**config.mk**
```make
export PLATFORM = asap7
export DESIGN_NAME = fetch_stage
export DESIGN_NICKNAME = d
export VERILOG_FILES = /design/src/rtl/mips_pkg.sv /design/src/rtl/ifid_register.sv /design/src/rtl/fetch_stage.sv
export SDC_FILE = /design/constraint.sdc
export NUM_CORES = 1
export LEC_CHECK = 0
export BUFFER_PORTS_ARGS = -buffer_cell BUFx2_ASAP7_75t_R
export CAP_MARGIN = 20
export CELL_PAD_IN_SITES_DETAIL_PLACEMENT = 0
export CELL_PAD_IN_SITES_GLOBAL_PLACEMENT = 1
export CORE_UTILIZATION = 40
export CORNER = TC
export CTS_BUF_LIST = BUFx8_ASAP7_75t_R
export DETAILED_ROUTE_END_ITERATION = 12
export GPL_TIMING_DRIVEN = 0
export PLACE_DENSITY = 0.82
export SYNTH_ARGS = -nofsm -noshare
export SYNTH_HDL_FRONTEND = slang
export SYNTH_SLANG_ARGS = --single-unit
export TNS_END_PERCENT = 100
```
**constraint.sdc**
```tcl
# times in ps, capacitances in fF
create_clock -name Clk -period 310 [get_ports Clk]
set_input_delay 62 -clock Clk [delete_from_list [all_inputs] [get_ports Clk]]
set_output_delay 62 -clock Clk [all_outputs]
set_load 1 [all_outputs]
```
**src/rtl/mips_pkg.sv**
```systemverilog
// Shared MIPS constants, fetch FSM state encoding and the jump-target helper.
// Pure declarations: no latency, no backpressure.
package mips_pkg;

    localparam logic [31:0] NOP_WORD = 32'h0000_0000;

    // Bit positions of the j-format index field and the PC region nibble.
    localparam int JIDX_MSB  = 25;
    localparam int JIDX_LSB  = 0;
    localparam int PC_HI_MSB = 31;
    localparam int PC_HI_LSB = 28;

    typedef enum logic {
        RUN  = 1'b0,
        HALT = 1'b1
    } fetch_state_e;

    function automatic logic [31:0] jump_target(input logic [31:0]             pcplus4,
                                                input logic [JIDX_MSB:JIDX_LSB] idx);
        return {pcplus4[PC_HI_MSB:PC_HI_LSB], idx, 2'b00};
    endfunction

endpackage

```
**src/rtl/ifid_register.sv**
```systemverilog
// IF/ID pipeline register: load captures a fetched word, squash injects a bubble, neither holds.
// Latency 1 clock; hold is the only backpressure (driven by the fetch stage's stall).
module ifid_register
    import mips_pkg::*;
#(
    parameter logic [31:0] NOP_VAL = NOP_WORD
) (
    input  logic        Clk,
    input  logic        Rst,
    input  logic        load,
    input  logic        squash,
    input  logic [31:0] instr_in,
    input  logic [31:0] pcplus4_in,
    output logic [31:0] instr_out,
    output logic [31:0] pcplus4_out,
    output logic        valid_out
);

    logic [31:0] instr_q,   instr_d;
    logic [31:0] pcplus4_q, pcplus4_d;
    logic        valid_q,   valid_d;

    // Squash wins over load; PC+4 survives a squash so a later jump can still use its region bits.
    always_comb begin
        instr_d   = instr_q;
        pcplus4_d = pcplus4_q;
        valid_d   = valid_q;
        if (squash) begin
            instr_d = NOP_VAL;
            valid_d = 1'b0;
        end else if (load) begin
            instr_d   = instr_in;
            pcplus4_d = pcplus4_in;
            valid_d   = 1'b1;
        end
    end

    always_ff @(posedge Clk) begin
        if (Rst) begin
            instr_q   <= NOP_VAL;
            pcplus4_q <= 32'h0;
            valid_q   <= 1'b0;
        end else begin
            instr_q   <= instr_d;
            pcplus4_q <= pcplus4_d;
            valid_q   <= valid_d;
        end
    end

    assign instr_out   = instr_q;
    assign pcplus4_out = pcplus4_q;
    assign valid_out   = valid_q;

endmodule

```
**src/rtl/fetch_stage.sv**
```systemverilog
// Instruction fetch: owns the PC, drives combinational IMEM, fills IF/ID; out-of-range PC parks in HALT.
// Fetch-to-IF/ID latency 1 clock; Stall holds PC and IF/ID, redirects override Stall and HALT.
module fetch_stage
    import mips_pkg::*;
#(
    parameter logic [31:0] RESET_PC   = 32'h0000_0000,
    parameter int          IMEM_WORDS = 27,
    parameter logic [31:0] NOP_WORD   = mips_pkg::NOP_WORD,
    parameter int          COUNT_W    = 16
) (
    input  logic                     Clk,
    input  logic                     Rst,
    input  logic                     Stall,
    input  logic                     Branch,
    input  logic [31:0]              BranchTarget,
    input  logic                     Jump,
    input  logic [JIDX_MSB:JIDX_LSB] JumpIndex,
    input  logic [31:0]              Instruction,
    output logic [31:0]              Address,
    output logic [31:0]              IFID_Instruction,
    output logic [31:0]              IFID_PCPlus4,
    output logic                     IFID_Valid,
    output logic                     FetchFault,
    output logic [COUNT_W-1:0]       FetchCount
);

    localparam logic [31:0]        IMEM_LIMIT = 32'(IMEM_WORDS);
    localparam logic [COUNT_W-1:0] COUNT_MAX  = {COUNT_W{1'b1}};

    logic [31:0]        pc_q,    pc_d;
    fetch_state_e       state_q, state_d;
    logic [COUNT_W-1:0] count_q, count_d;

    logic        redirect;
    logic        in_range;
    logic [31:0] branch_tgt;
    logic [31:0] redirect_tgt;
    logic [31:0] pc_plus4;
    logic        ifid_load;
    logic        ifid_squash;

    assign redirect     = Jump | Branch;
    assign branch_tgt   = BranchTarget & ~32'h3;
    assign redirect_tgt = Jump ? jump_target(IFID_PCPlus4, JumpIndex) : branch_tgt;
    assign in_range     = {2'b00, pc_q[31:2]} < IMEM_LIMIT;
    assign pc_plus4     = pc_q + 32'd4;

    always_comb begin
        pc_d        = pc_q;
        state_d     = state_q;
        count_d     = count_q;
        ifid_load   = 1'b0;
        ifid_squash = 1'b0;
        if (redirect) begin
            pc_d        = redirect_tgt;
            state_d     = RUN;
            ifid_squash = 1'b1;
        end else if (state_q == HALT) begin
            // Parked: only a redirect or reset moves us.
        end else if (!in_range) begin
            state_d     = HALT;
            ifid_squash = 1'b1;
        end else if (!Stall) begin
            pc_d      = pc_plus4;
            ifid_load = 1'b1;
            if (count_q != COUNT_MAX) begin
                count_d = count_q + COUNT_W'(1);
            end
        end
    end

    always_ff @(posedge Clk) begin
        if (Rst) begin
            pc_q    <= RESET_PC;
            state_q <= RUN;
            count_q <= '0;
        end else begin
            pc_q    <= pc_d;
            state_q <= state_d;
            count_q <= count_d;
        end
    end

    ifid_register #(
        .NOP_VAL (NOP_WORD)
    ) u_ifid (
        .Clk         (Clk),
        .Rst         (Rst),
        .load        (ifid_load),
        .squash      (ifid_squash),
        .instr_in    (Instruction),
        .pcplus4_in  (pc_plus4),
        .instr_out   (IFID_Instruction),
        .pcplus4_out (IFID_PCPlus4),
        .valid_out   (IFID_Valid)
    );

    assign Address    = pc_q;
    assign FetchFault = (state_q == HALT);
    assign FetchCount = count_q;

endmodule

```
# Word-level counts from Yosys, hierarchy flattened
# Cells that the tools add are included.
# W data, S select, Z words.
dict set report totals {
  ff_bits 114
  latchBits 0
  ram_bits 0
  rom_bits 0
  inputBits 95
  output_inout_bits 114
  memories 0
}
dict set report op_classes {
  add_sub_neg 2
  mul 0
  div 0
  order_cmp 1
  n_eq_ne 3
  n_shift 0
  muxes 13
  n_bitwise 5
  n_reduce_logical 6
}
# cell count
set ops {}
lappend ops {{$mux W32} 5}
lappend ops {{$add A32 B3 Y32 const B} 1}
lappend ops {{$lt A30 B5 Y1 const B} 1}
lappend ops {{$add A16 B1 Y16 const B} 1}
lappend ops {{$ne A16 B16 Y1 const B} 1}
lappend ops {{$mux W1} 8}
lappend ops {{$reduce_and A5 Y1} 1}
lappend ops {{$ne A2 B1 Y1 const B} 2}
lappend ops {{$not A1 Y1} 4}
lappend ops {{$reduce_or A2 Y1} 2}
lappend ops {{$reduce_and A3 Y1} 1}
lappend ops {{$reduce_and A2 Y1} 1}
lappend ops {{$reduce_bool A2 Y1} 1}
lappend ops {{$or A1 B1 Y1} 1}

# Depth between registers and ports, before layout
# Gate-level depths: netlist of run 1.
dict set report logic_depth {
  ltp_word 6
  depth_mapped 7
  mapped_depth_nobuf 5
}

# Modules after synthesis
# A second synthesis of run 1 with hierarchy kept.
dict set report unflattened {
  hier_cells 675
  area_unflattened_um2 85.337
}
# module n_inst cells_per_inst area_each_um2 seq_area_each_um2
set by_module_without_submodules {}
lappend by_module_without_submodules {fetch_stage 1 389 46.816 13.705}
lappend by_module_without_submodules {ifid_register 1 286 38.520 18.954}

# Least setup slack after synthesis of run 1
# Ideal clock, no wire load.
dict set report synth_timing {
  path_type {reg2reg}
  from {register pc_q[8] (netlist: Address[8])}
  to {register u_ifid.pcplus4_q[5] (netlist: u_ifid.pcplus4_out[5])}
  setup_ps 17.8
  arrival_time_ps 273.4
  t_required_ps 292.2
  path_slack_ps 18.8
  stages_incl_launch_ff 7
  path_buffers 1
  synth_period_minus_slack_ps 291.2
  path_cell_list {DFFHQNx1 AND4x1 AND4x1 AND5x2 BUFx6f AND4x1 OA21x2}
}
dict set report synth_via {
  elab_chain_cells 6
}
# element line_no
set synth_lines {}
lappend synth_lines {{from (decl)} fetch_stage.sv:30} ;# logic [31:0] pc_q, pc_d;
lappend synth_lines {{from (signal assigned)} fetch_stage.sv:78} ;# pc_q <= pc_d;
lappend synth_lines {{$lt A30 B5 Y1 *} fetch_stage.sv:45} ;# assign in_range = {2'b00, pc_q[31:2]} < IMEM_LIMIT;
lappend synth_lines {{$mux W1} fetch_stage.sv:60} ;# end else if (!in_range) begin
lappend synth_lines {{$mux W1} fetch_stage.sv:58} ;# end else if (state_q == HALT) begin
lappend synth_lines {{$mux W1} fetch_stage.sv:54} ;# if (redirect) begin
lappend synth_lines {{$not A1 Y1 (no source line)} n/a}
lappend synth_lines {{$reduce_and A2 Y1 (no source line) *} n/a}
lappend synth_lines {{to (signal assigned)} ifid_register.sv:45} ;# pcplus4_q <= pcplus4_d;
lappend synth_lines {{to (decl)} ifid_register.sv:20} ;# logic [31:0] pcplus4_q, pcplus4_d;
# Every way passes the cells marked *; elsewhere a longest branch is shown, timed or not.
# A chain may end at the register's enable or synchronous reset.

# Final worst setup path of run 1
dict set report layout_timing {
  from {register pc_q[21] (netlist: Address[21])}
  to {register u_ifid.instr_q[31] (netlist: u_ifid.instr_out[31])}
}
dict set report layout_via {
  elab_chain_cells 5
}
# element line_no
set layout_lines {}
lappend layout_lines {{$lt A30 B5 Y1 *} fetch_stage.sv:45}
lappend layout_lines {{$mux W1} fetch_stage.sv:60}
lappend layout_lines {{$mux W1} fetch_stage.sv:58}
lappend layout_lines {{$mux W1} fetch_stage.sv:54}
lappend layout_lines {{$reduce_or A2 Y1 (no source line)} n/a}
lappend layout_lines {{to (signal assigned)} ifid_register.sv:44} ;# instr_q <= instr_d;
lappend layout_lines {{to (decl)} ifid_register.sv:19} ;# logic [31:0] instr_q, instr_d;
# Marks and branches as above.

==> out/results.md, run 1 <==
| Step | Metric | Reported |
| --- | --- | --- |
| placed design | Count of buffers inserted at the top-level ports | 202 |
| global routing | Total congestion overflow after global routing | 0 |
| worst setup path | Endpoint arrival time on the critical path | 347 ps |
| die | Core ar. | 185 um^2 |
| placed design | Cell area after placement | 93.9 um^2 |
| yosys | Share of the synthesized area in the top cell type | 42.1% |
| global routing | Largest net degree at the start of global routing | 20 |
| cells and area | Fill cell total of the finished layout | 1013 |
| sta | Setup tns final | 0 ps |
| die | Initial standard-cell utilization of the core | 41.1% |
| global routing | Wire length of the first global-routing pass | 2.93 mm |
| worst setup path | Startpoint type of the worst setup path | flop |
| sta | Worst Hold Margin | 35.5 ps |
| yosys | Cell with the most instances after synthesis | INVx1 |
| detailed routing | Post-detailed-routing wire length | 1.88 mm |
| detailed routing | Antenna Violating Nets Remaining | 0 |
| sta | Final setup fails | 0 |
| power | Total power divided by cell area | 8320 nW/um^2 |
| die | Site Rows | 50 |
| yosys | Yosys warnings | 1 |
| die | Die H | 15.8 um |
| detailed routing | Routed M4 length | 244 um |
| yosys | Number of distinct library cells after synthesis | 40 |
| clock tree | Clock latency reported for the late side of the worst-skew pair | 57 ps |
| sta | Number of pins with negative max-slew slack in the final report | 0 |
| yosys | Gate Count Post-Synth | 589 |
| min path | Classification of the worst-slack hold path | input port to flop |
| sta | Clock Skews | 4.66 ps |
| power | Maximum vdd ir drop | 3710 uV |
| cells and area | Area of all placed cells without fillers | 97.4 um^2 |
| sta | Final hold vios | 0 |
| detailed routing | Initial DRC Count | 105 |
| yosys | Area of the mapped netlist | 76.1 um^2 |
| clock tree | Maximum number of buffers from clock root to sink | 2 |
| sta | Final critical-path required period | 302 ps |
| detailed routing | Vias per std cell | 6.44 |
| power | Clock power frac | 33.2% |
| power | Switching power total | 213 uW |
| worst setup path | Required time worst endpoint | 355 ps |
| die | Die W | 15.8 um |
| cells and area | Area taken by multi-input logic gates | 35.2 um^2 |
| yosys | Async set-reset flop share out of synthesis | 0% |
| worst setup path | Type of the setup path with the least slack | flop to flop |
| cells and area | Final design utilization | 52.6% |
| yosys | Top flip-flop cell by instance count after synthesis | DFFHQNx1 |
| power | Part of the total power dissipated in sequential elements | 53.8% |
| power | Total Power | 811 uW |
| global routing | Total global-route track usage | 9.14% |
| detailed routing | Vias | 5940 |
| yosys | Biggest area consumer among synthesized cells | DFFHQNx1 |
| sta | Worst-Margin Slew | 67.6 ps |
| cells and area | Area of all sequential standard cells | 32.1 um^2 |
| detailed routing | Wl on M2 | 732 um |
| detailed routing | Top layer used by detailed routing | M5 |
| clock tree | Hold buffer count at CTS | 0 |
| power | Switching part of the total | 26.2% |
| cells and area | Proportion of layout cells with a drive suffix above 1 | 48.7% |
| placed design | Final estimated routing congestion in global placement | 0.564 |
| die | Boundary Pins | 209 |
| placed design | Detailed Place HPWL | 1.48 mm |
| clock tree | Clock Root Buffer | BUFx8 |
| power | Leakage power total | 0.0932 uW |
| clock tree | TritonCTS clock tree | done |
| cells and area | Area Growth Syn to Fin | 27.9% |
| cells and area | Count of inserted antenna diode cells | 0 |
| clock tree | TritonCTS Buffers | 9 |
| clock tree | Clock-pin transition on the worst setup and hold timing paths | 21 ps |
| power | Internal power consumption | 598 uW |
| sta | Max-slew headroom | 78.9% |
| sta | Final period utilization | 97.6% |
| yosys | Top cells by area, synth | DFFHQNx1 (42%), INVx1 (6.8%), NOR2x1 (6.4%), OA211x2 (6.1%), OR2x2 (4.9%) |
| cells and area | Post-layout net count | 912 |
| clock tree | Clock sinks | 110 |
| power | Combinational cell fraction of total power | 13.0% |
| detailed routing | DRC violation count after routing | 0 |
| worst setup path | Crit-path max FO | 10 |
| yosys | Register area share after synthesis | 42.1% |
| global routing | Vias in the first global route | 5967 |
| yosys | Total of flip-flops plus latches after synthesis | 110 |
| yosys | Top post-synthesis cells by count | INVx1 (118), DFFHQNx1 (110), NOR2x1 (56) |
| detailed routing | First-pass detailed-route iteration total | 3 |
| detailed routing | DR WL M3 | 822 um |
| yosys | Synthesized area per cell | 0.129 um^2 |
| die | Overall die area | 249 um^2 |
| worst setup path | Endpoint kind of the worst setup timing path | flop |
| job | Max-cap violations | 0 |
| status | Outcome | completed |
| sta | Fmax | 3310 MHz |
| detailed routing | Routed len/inst | 2.03 um |
| clock tree | H-tree level count | 3 |
[cells in the final DEF (no fill, tap or decap), types with 2 or more instances in the layout]
cell type,instances
AND2x2,8
AND3x1,12
AND4x1,15
AND4x2,2
AND5x1,7
AND5x2,2
AO21x1,18
AO221x1,3
AO222x2,2
AO22x1,27
AO22x2,15
AOI211x1,6
AOI21x1,3
AOI22x1,2
BUFx12f,2
BUFx2,224
BUFx3,15
BUFx6f,9
BUFx8,9
DFFHQNx1,108
DFFHQNx2,2
INVx1,118
INVx2,2
INVx6,3
NAND2x1,8
NAND3x1,2
NOR2x1,56
OA211x2,40
OA21x2,9
OAI21x1,6
OR2x2,43
OR3x1,14
OR4x1,6
OR5x1,5
TIELOx1,4
XNOR2x2,4
[power by group through the flow]
stage / Clock (uW) / Sequential (uW) / Combinational (uW)
global route: 286 / 436 / 110
global placement: 0 / 454 / 98.8
floorplan: 0 / 453 / 62.1
detailed placement: 0 / 454 / 99.6
CTS: 274 / 437 / 101
finish: 269 / 436 / 105
[flip-flops by register name, summed over array words and instances (netlist names)]
signal and flops:
u_ifid.instr_out 32, Address 30, u_ifid.pcplus4_out 30, FetchCount 16, FetchFault 1, u_ifid.valid_out 1
[worst max-delay path, cell delays in order, from the launching register on]
cell and delay, ps:
DFFHQNx1 64, AND4x1 36, AND5x2 52, AND3x1 35, OA211x2 37, BUFx2 33
OA211x2 30
[logic make-up (layout without fill, tap and decap cells)]
| group | after synthesis | after routing | share of synthesized area, % |
|---|---|---|---|
| buffers and inverters | 155 | 385 | 11.6 |
| AND/OR/NAND/NOR | 185 | 185 | 23.5 |
| XOR/XNOR | 6 | 6 | 1.28 |
| other | 1 | 4 | 0.0575 |
| flip-flops | 110 | 110 | 42.1 |
| AO/OA/AOI/OAI | 132 | 132 | 21.4 |
[through the flow]
step           instances  setup WS [ps]
2_1_floorplan        592           18.8
3_3_place_gp         894          -5.18
3_5_place_dp         894          -6.96
4_1_cts              913           1.92
5_1_grt              922         -0.426
6_report             922           7.51
[metal layers]
layer | vias up | global-route usage, %
M1 | 2419 | -
M3 | 379 | 17.3
M4 | 100 | 5.64
M5 | 0 | 2.54
M6 | 0 | 0
M2 | 3042 | 19.5
M7 | - | 0
[what timing repair did]
item,in CTS,in global routing
endpoints found under the setup margin,15,48
setup buffers,3,9
gates resized for setup,3,4
pin swaps,0,3
[path summary, 6_finish.rpt]
check | startpoint | to | slack, ps | cells past startpoint
setup / recovery | Address[21] | u_ifid.instr_out[31] | 8 | 6
hold / removal | Instruction[18] | u_ifid.instr_out[18] | 36 | 2
setup reg to reg | Address[21] | u_ifid.instr_out[31] | 8 | 6
hold reg to reg | u_ifid.pcplus4_out[19] | u_ifid.pcplus4_out[19] | 54 | 1
[final cells by class]
class | instances | area share, %
clock inverters | 7 | 0.719
well taps | 100 | 2.99
plain buffers | 37 | 3.86
clock buffers | 9 | 1.62
flip-flops and latches | 110 | 33.0
repair buffers | 214 | 16.3
multi-input cells | 323 | 36.1
inverters | 118 | 5.30
tie cells | 4 | 0.180
(Power assumes the default switching activity.)
==> run 2, diff against run 1 <==
Clock period 310 ps to 335 ps, I/O delays scaled along.
==> out/results.md, run 2 (same netlist as run 1, synthesis figures left out) <==
| Step | Metric | Reported | vs previous |
| --- | --- | --- | --- |
| status | Outcome | completed |  |
| detailed routing | Routed M4 length | 238 um | -2.5% |
| global routing | Wire length of the first global-routing pass | 2.92 mm | -0.17% |
| die | Die W | 15.8 um | unchanged |
| detailed routing | Wl on M2 | 731 um | -0.14% |
| min path | Classification of the worst-slack hold path | input port to flop |  |
| detailed routing | Antenna Violating Nets Remaining | 0 | unchanged |
| worst setup path | Reg2reg setup slack | 13 ps | +5 ps |
| cells and area | Fill cell total of the finished layout | 1014 | +0.099% |
| die | Initial standard-cell utilization of the core | 41.1% | unchanged |
| clock tree | Clock sinks | 110 | unchanged |
| cells and area | Post-layout net count | 900 | -1.3% |
| placed design | Count of buffers inserted at the top-level ports | 202 | unchanged |
| cells and area | Count of inserted antenna diode cells | 0 | unchanged |
| clock tree | H-tree level count | 3 | unchanged |
| detailed routing | Vias | 5921 | -0.32% |
| cells and area | Leading cell type in the layout, fill and taps excluded | BUFx2 |  |
| worst setup path | Required time worst endpoint | 377 ps | +22 ps |
| cells and area | Proportion of layout cells with a drive suffix above 1 | 47.5% | -1.1 points |
| worst setup path | Startpoint type of the worst setup path | flop |  |
| detailed routing | Top layer used by detailed routing | M5 |  |
| global routing | Total global-route track usage | 9.12% | -0.020 points |
| placed design | Detailed Place HPWL | 1.48 mm | unchanged |
| sta | Clock Skews | 4.58 ps | -0.0743 ps |
| clock tree | TritonCTS clock tree | done |  |
| clock tree | Maximum number of buffers from clock root to sink | 2 | unchanged |
| clock tree | Clock-pin transition on the worst setup and hold timing paths | 21 ps | about the same |
| sta | Final period utilization | 96.2% | -1.4 points |
| die | Core ar. | 185 um^2 | unchanged |
| sta | Max-slew headroom | 69.8% | -9.1 points |
| worst setup path | Endpoint arrival time on the critical path | 364 ps | +17 ps |
| clock tree | Clock Root Buffer | BUFx8 |  |
| clock tree | Clock latency reported for the late side of the worst-skew pair | 58 ps | about the same |
| cells and area | Area Growth Syn to Fin | 26.3% |  |
| detailed routing | Vias per std cell | 6.51 | +0.99% |
| clock tree | Hold buffer count at CTS | 0 | unchanged |
| worst setup path | Endpoint kind of the worst setup timing path | flop |  |
| die | Overall die area | 249 um^2 | unchanged |
| detailed routing | DRC violation count after routing | 0 | unchanged |
| die | Boundary Pins | 209 | unchanged |
| die | Die H | 15.8 um | unchanged |
| detailed routing | Post-detailed-routing wire length | 1.87 mm | -0.43% |
| power | Internal power consumption | 550 uW | -8.1% |
| job | Max-cap violations | 0 | unchanged |
| clock tree | Number of resized instances in the post-cts repair step | 0 | -3 |
| sta | Final hold vios | 0 | unchanged |
| detailed routing | First-pass detailed-route iteration total | 4 | +1 |
| global routing | Total congestion overflow after global routing | 0 | unchanged |
| detailed routing | Initial DRC Count | 122 | +16% |
| placed design | Final estimated routing congestion in global placement | 0.564 | unchanged |
| power | Combinational cell fraction of total power | 12.3% | -0.7 points |
| power | Part of the total power dissipated in sequential elements | 54.2% | +0.4 points |
| worst setup path | Type of the setup path with the least slack | flop to flop |  |
| power | Total power divided by cell area | 7760 nW/um^2 | -6.8% |
| sta | Worst-Margin Slew | 96.5 ps | +29.0 ps |
| cells and area | Max FFs per register | 32 | unchanged |
| detailed routing | DR WL M3 | 823 um | +0.12% |
| power | Switching part of the total | 26.4% | +0.12 points |
| sta | Setup tns final | 0 ps | unchanged |
| sta | Fmax | 3100 MHz | -6.1% |
| global routing | Vias in the first global route | 5953 | -0.23% |
| cells and area | Leading cell types in the layout, fill and taps excluded | BUFx2 (227), INVx1 (118), DFFHQNx1 (110) |  |
| clock tree | Post-CTS setup buffers | 0 | -3 |
| power | Leakage power total | 0.0909 uW | -2.5% |
| detailed routing | Routed len/inst | 2.05 um | +0.89% |
| power | Clock power frac | 33.5% | +0.3 points |
| die | Site Rows | 50 | unchanged |
| sta | Worst Hold Margin | 40.4 ps | +4.93 ps |
| sta | Final critical-path required period | 322 ps | +19.7 ps |
| power | Switching power total | 197 uW | -7.5% |
| global routing | Largest net degree at the start of global routing | 20 | unchanged |
| worst setup path | Crit-path max FO | 9 | -1 |
| sta | Setup repair after global routing missed its margin | no |  |
| sta | Number of pins with negative max-slew slack in the final report | 0 | unchanged |
| sta | Final setup fails | 0 | unchanged |
| clock tree | TritonCTS Buffers | 9 | unchanged |
| power | Maximum vdd ir drop | 3450 uV | -7.1% |
run 2: cell types whose count changed in the layout (fill, tap and decap cells not counted):
cell,before,now
BUFx2,224,227
BUFx3,15,2
AND4x1,15,16
BUFx4f,1,0
BUFx6f,9,8
DFFHQNx2,2,0
AND4x2,2,1
DFFHQNx1,108,110
run 2: worst paths after layout:
check	startpoint	cells past startpoint	end
max	FetchCount[1]	6	FetchCount[9]
max reg2reg	FetchCount[1]	6	FetchCount[9]
min	Instruction[0]	2	u_ifid.instr_out[0]
min reg2reg	u_ifid.pcplus4_out[19]	1	u_ifid.pcplus4_out[19]
run 2: critical path, cell delays in order (launching register included):
cell	delay, ps
DFFHQNx1	76
OR5x1	51
BUFx3	28
NOR3x2	22
AOI211x1	54
AND5x1	55
AOI211x1	16
run 2: final cells by class:
type                    count  area (um^2)  share of cell area [%]
multi-input cells         323         35.2                    36.6
clock inverters             7        0.700                   0.728
tie cells                   4        0.175                   0.182
plain buffers              37         3.69                    3.84
repair buffers            202         14.7                    15.3
flip-flops and latches    110         32.1                    33.4
clock buffers               9         1.57                    1.64
well taps                 100         2.92                    3.03
inverters                 118         5.16                    5.37
run 2: stage by stage:
stage	power, uW	std cells	utilization [%]	setup WS (ps)	area, um^2
5_1_grt	766	910	51.9	0.0100	96.2
6_report	746	910	51.9	12.8	96.2
3_3_place_gp	512	894	50.7	14.8	93.9
4_1_cts	751	910	51.9	17.8	96.2
2_1_floorplan	476	592	-	43.8	76.3
3_5_place_dp	512	894	50.7	13.0	93.9
run 2: power groups by stage:
stage / clock [uW] / combinational (uW) / sequential, uW
after floorplan: 0 / 57.5 / 419
after global placement: 0 / 91.4 / 420
after detailed placement: 0 / 92.1 / 420
after CTS: 254 / 92.4 / 405
after global routing: 265 / 96.5 / 405
final: 250 / 92.0 / 404
run 2: metal layers:
layer | vias up | track usage (%)
M7 | - | 0
M6 | 0 | 0
M5 | 0 | 2.53
M4 | 96 | 5.64
M3 | 383 | 17.3
M2 | 3047 | 19.4
M1 | 2395 | -
==> run 3, diff against run 2 <==
Settings changed: CELL_PAD_IN_SITES_DETAIL_PLACEMENT 0 to 2, CELL_PAD_IN_SITES_GLOBAL_PLACEMENT 1 to 2, CORE_UTILIZATION 40 to 32.
==> out/results.md, run 3 (same netlist as run 1, synthesis figures left out) <==
| Step | Metric | Reported | vs previous |
| --- | --- | --- | --- |
| detailed routing | Antenna Violating Nets Remaining | 0 | unchanged |
| power | Switching power total | 200 uW | +1.8% |
| detailed routing | Wl on M2 | 843 um | +15% |
| power | Clock power frac | 33.6% | about the same |
| cells and area | Proportion of layout cells with a drive suffix above 1 | 47.5% | unchanged |
| sta | Fmax | 3090 MHz | -0.47% |
| sta | Setup tns final | 0 ps | unchanged |
| power | Leakage power total | 0.0909 uW | about the same |
| die | Die W | 17.4 um | +10% |
| clock tree | TritonCTS clock tree | done |  |
| sta | Worst-Margin Slew | 98.6 ps | +2.09 ps |
| sta | Max-slew headroom | 69.2% | -0.65 points |
| clock tree | Maximum number of buffers from clock root to sink | 2 | unchanged |
| cells and area | Fill cell total of the finished layout | 1478 | +46% |
| cells and area | Post-layout net count | 900 | unchanged |
| power | Total power divided by cell area | 7750 nW/um^2 | about the same |
| clock tree | Clock sinks | 110 | unchanged |
| power | Internal power consumption | 550 uW | about the same |
| die | Overall die area | 304 um^2 | +22% |
| sta | Final setup fails | 0 | unchanged |
| power | Total Power | 750 uW | +0.46% |
| sta | Clock Skews | 5.89 ps | +1.30 ps |
| clock tree | Hold buffer count at CTS | 0 | unchanged |
| global routing | Largest net degree at the start of global routing | 20 | unchanged |
| sta | Final critical-path required period | 324 ps | +1.52 ps |
| worst setup path | Type of the setup path with the least slack | flop to flop |  |
| sta | Final period utilization | 96.6% | +0.45 points |
| clock tree | Post-CTS setup buffers | 0 | unchanged |
| worst setup path | Endpoint arrival time on the critical path | 366 ps | +2 ps |
| detailed routing | Vias | 6046 | +2.1% |
| global routing | Vias in the first global route | 6249 | +5.0% |
| sta | Setup repair after global routing missed its margin | no |  |
| cells and area | Count of inserted antenna diode cells | 0 | unchanged |
| sta | Final hold vios | 0 | unchanged |
| detailed routing | Routed M4 length | 264 um | +11% |
| status | Outcome | completed |  |
| power | Combinational cell fraction of total power | 12.5% | +0.2 points |
| global routing | Total congestion overflow after global routing | 0 | unchanged |
| detailed routing | First-pass detailed-route iteration total | 4 | unchanged |
| global routing | Total global-route track usage | 8.73% | -0.39 points |
| worst setup path | Crit-path max FO | 9 | unchanged |
| power | Switching part of the total | 26.7% | +0.36 points |
| clock tree | Clock Root Buffer | BUFx8 |  |
| worst setup path | Required time worst endpoint | 377 ps | about the same |
| detailed routing | DR WL M3 | 1.03 mm | +25% |
| sta | Minimum setup slack in the final design | 11.3 ps | -1.52 ps |
| detailed routing | Vias per std cell | 6.56 | +0.78% |
| placed design | Count of buffers inserted at the top-level ports | 202 | unchanged |
| clock tree | Number of resized instances in the post-cts repair step | 0 | unchanged |
| detailed routing | DRC violation count after routing | 0 | unchanged |
| detailed routing | Initial DRC Count | 72 | -41% |
| clock tree | TritonCTS Buffers | 9 | unchanged |
| die | Core ar. | 233 um^2 | +26% |
| placed design | Setup Slack @ Placement | 6.75 ps | -6.29 ps |
| job | Max-cap violations | 0 | unchanged |
| power | Part of the total power dissipated in sequential elements | 54.0% | -0.2 points |
| power | Maximum vdd ir drop | 3220 uV | -6.7% |
| clock tree | Clock latency reported for the late side of the worst-skew pair | 59 ps | about the same |
| die | Initial standard-cell utilization of the core | 32.7% | -8.4 points |
| detailed routing | Routed len/inst | 2.40 um | +17% |
| worst setup path | Startpoint type of the worst setup path | flop |  |
| cells and area | Leading cell type in the layout, fill and taps excluded | BUFx2 |  |
| placed design | Final estimated routing congestion in global placement | 0.549 | -2.6% |
| cells and area | Max FFs per register | 32 | unchanged |
| die | Site Rows | 56 | +12% |
| detailed routing | Post-detailed-routing wire length | 2.22 mm | +19% |
| die | Boundary Pins | 209 | unchanged |
| cells and area | Area Growth Syn to Fin | 27.0% |  |
| min path | Classification of the worst-slack hold path | input port to flop |  |
| clock tree | H-tree level count | 3 | unchanged |
| cells and area | Leading cell types in the layout, fill and taps excluded | BUFx2 (227), INVx1 (118), DFFHQNx1 (110) |  |
| global routing | Wire length of the first global-routing pass | 3.34 mm | +14% |
| worst setup path | Endpoint kind of the worst setup timing path | flop |  |
| die | Die H | 17.4 um | +10% |
| placed design | Detailed Place HPWL | 1.78 mm | +21% |
| sta | Number of pins with negative max-slew slack in the final report | 0 | unchanged |
| clock tree | Clock-pin transition on the worst setup and hold timing paths | 21 ps | about the same |
## run 3: layout make-up
class / instances / area [um^2] / area share, %
Clock inverter: 7 / 0.889 / 0.920
Inverter: 118 / 5.16 / 5.34
Buffer: 37 / 3.69 / 3.81
Sequential cell: 110 / 32.1 / 33.2
Timing Repair Buffer: 202 / 14.7 / 15.2
Clock buffer: 9 / 1.57 / 1.63
Tie cell: 4 / 0.175 / 0.181
Multi-Input combinational cell: 323 / 35.2 / 36.3
Tap cell: 112 / 3.27 / 3.38
## run 3: path summary, 6_finish.rpt
| kind | depth (start not counted) | slack [ps] | to | start |
|---|---|---|---|---|
| max | 6 | 11 | FetchCount[9] | FetchCount[1] |
| min | 2 | 41 | u_ifid.instr_out[3] | Instruction[3] |
| max reg2reg | 6 | 11 | FetchCount[9] | FetchCount[1] |
| min reg2reg | 1 | 54 | u_ifid.pcplus4_out[22] | u_ifid.pcplus4_out[22] |
## run 3: power groups by stage
| stage | logic, uW | registers, uW | clock network [uW] |
|---|---|---|---|
| 2_1_floorplan | 57.5 | 419 | 0 |
| 3_3_place_gp | 92.5 | 420 | 0 |
| 3_5_place_dp | 93.6 | 421 | 0 |
| 4_1_cts | 94.1 | 405 | 257 |
| 5_1_grt | 98.1 | 405 | 267 |
| 6_report | 93.5 | 405 | 252 |
## run 3: routing by layer
metal	share of wire (%)	GRT usage [%]
M5	3.7	2.39
M2	38	17.9
M6	0	0
M4	12	5.11
M7	0	0
M3	46	17.3
## run 3: metrics by stage
stage / area (um^2) / hold slack (ps) / utilization, % / instances
3_5_place_dp: 94.2 / 53.7 / 40.5 / 906
5_1_grt: 96.7 / 36.7 / 41.6 / 922
6_report: 96.7 / 40.9 / 41.6 / 922
3_3_place_gp: 94.2 / 53.6 / 40.5 / 906
4_1_cts: 96.7 / 38.4 / 41.6 / 922
2_1_floorplan: 76.3 / 52.2 / - / 592
## run 3: critical path, cell delays in order (launching register included)
cell      delay [ps]
DFFHQNx1          77
OR5x1             51
BUFx3             28
NOR3x2            22
AOI211x1          55
AND5x1            55
AOI211x1          17
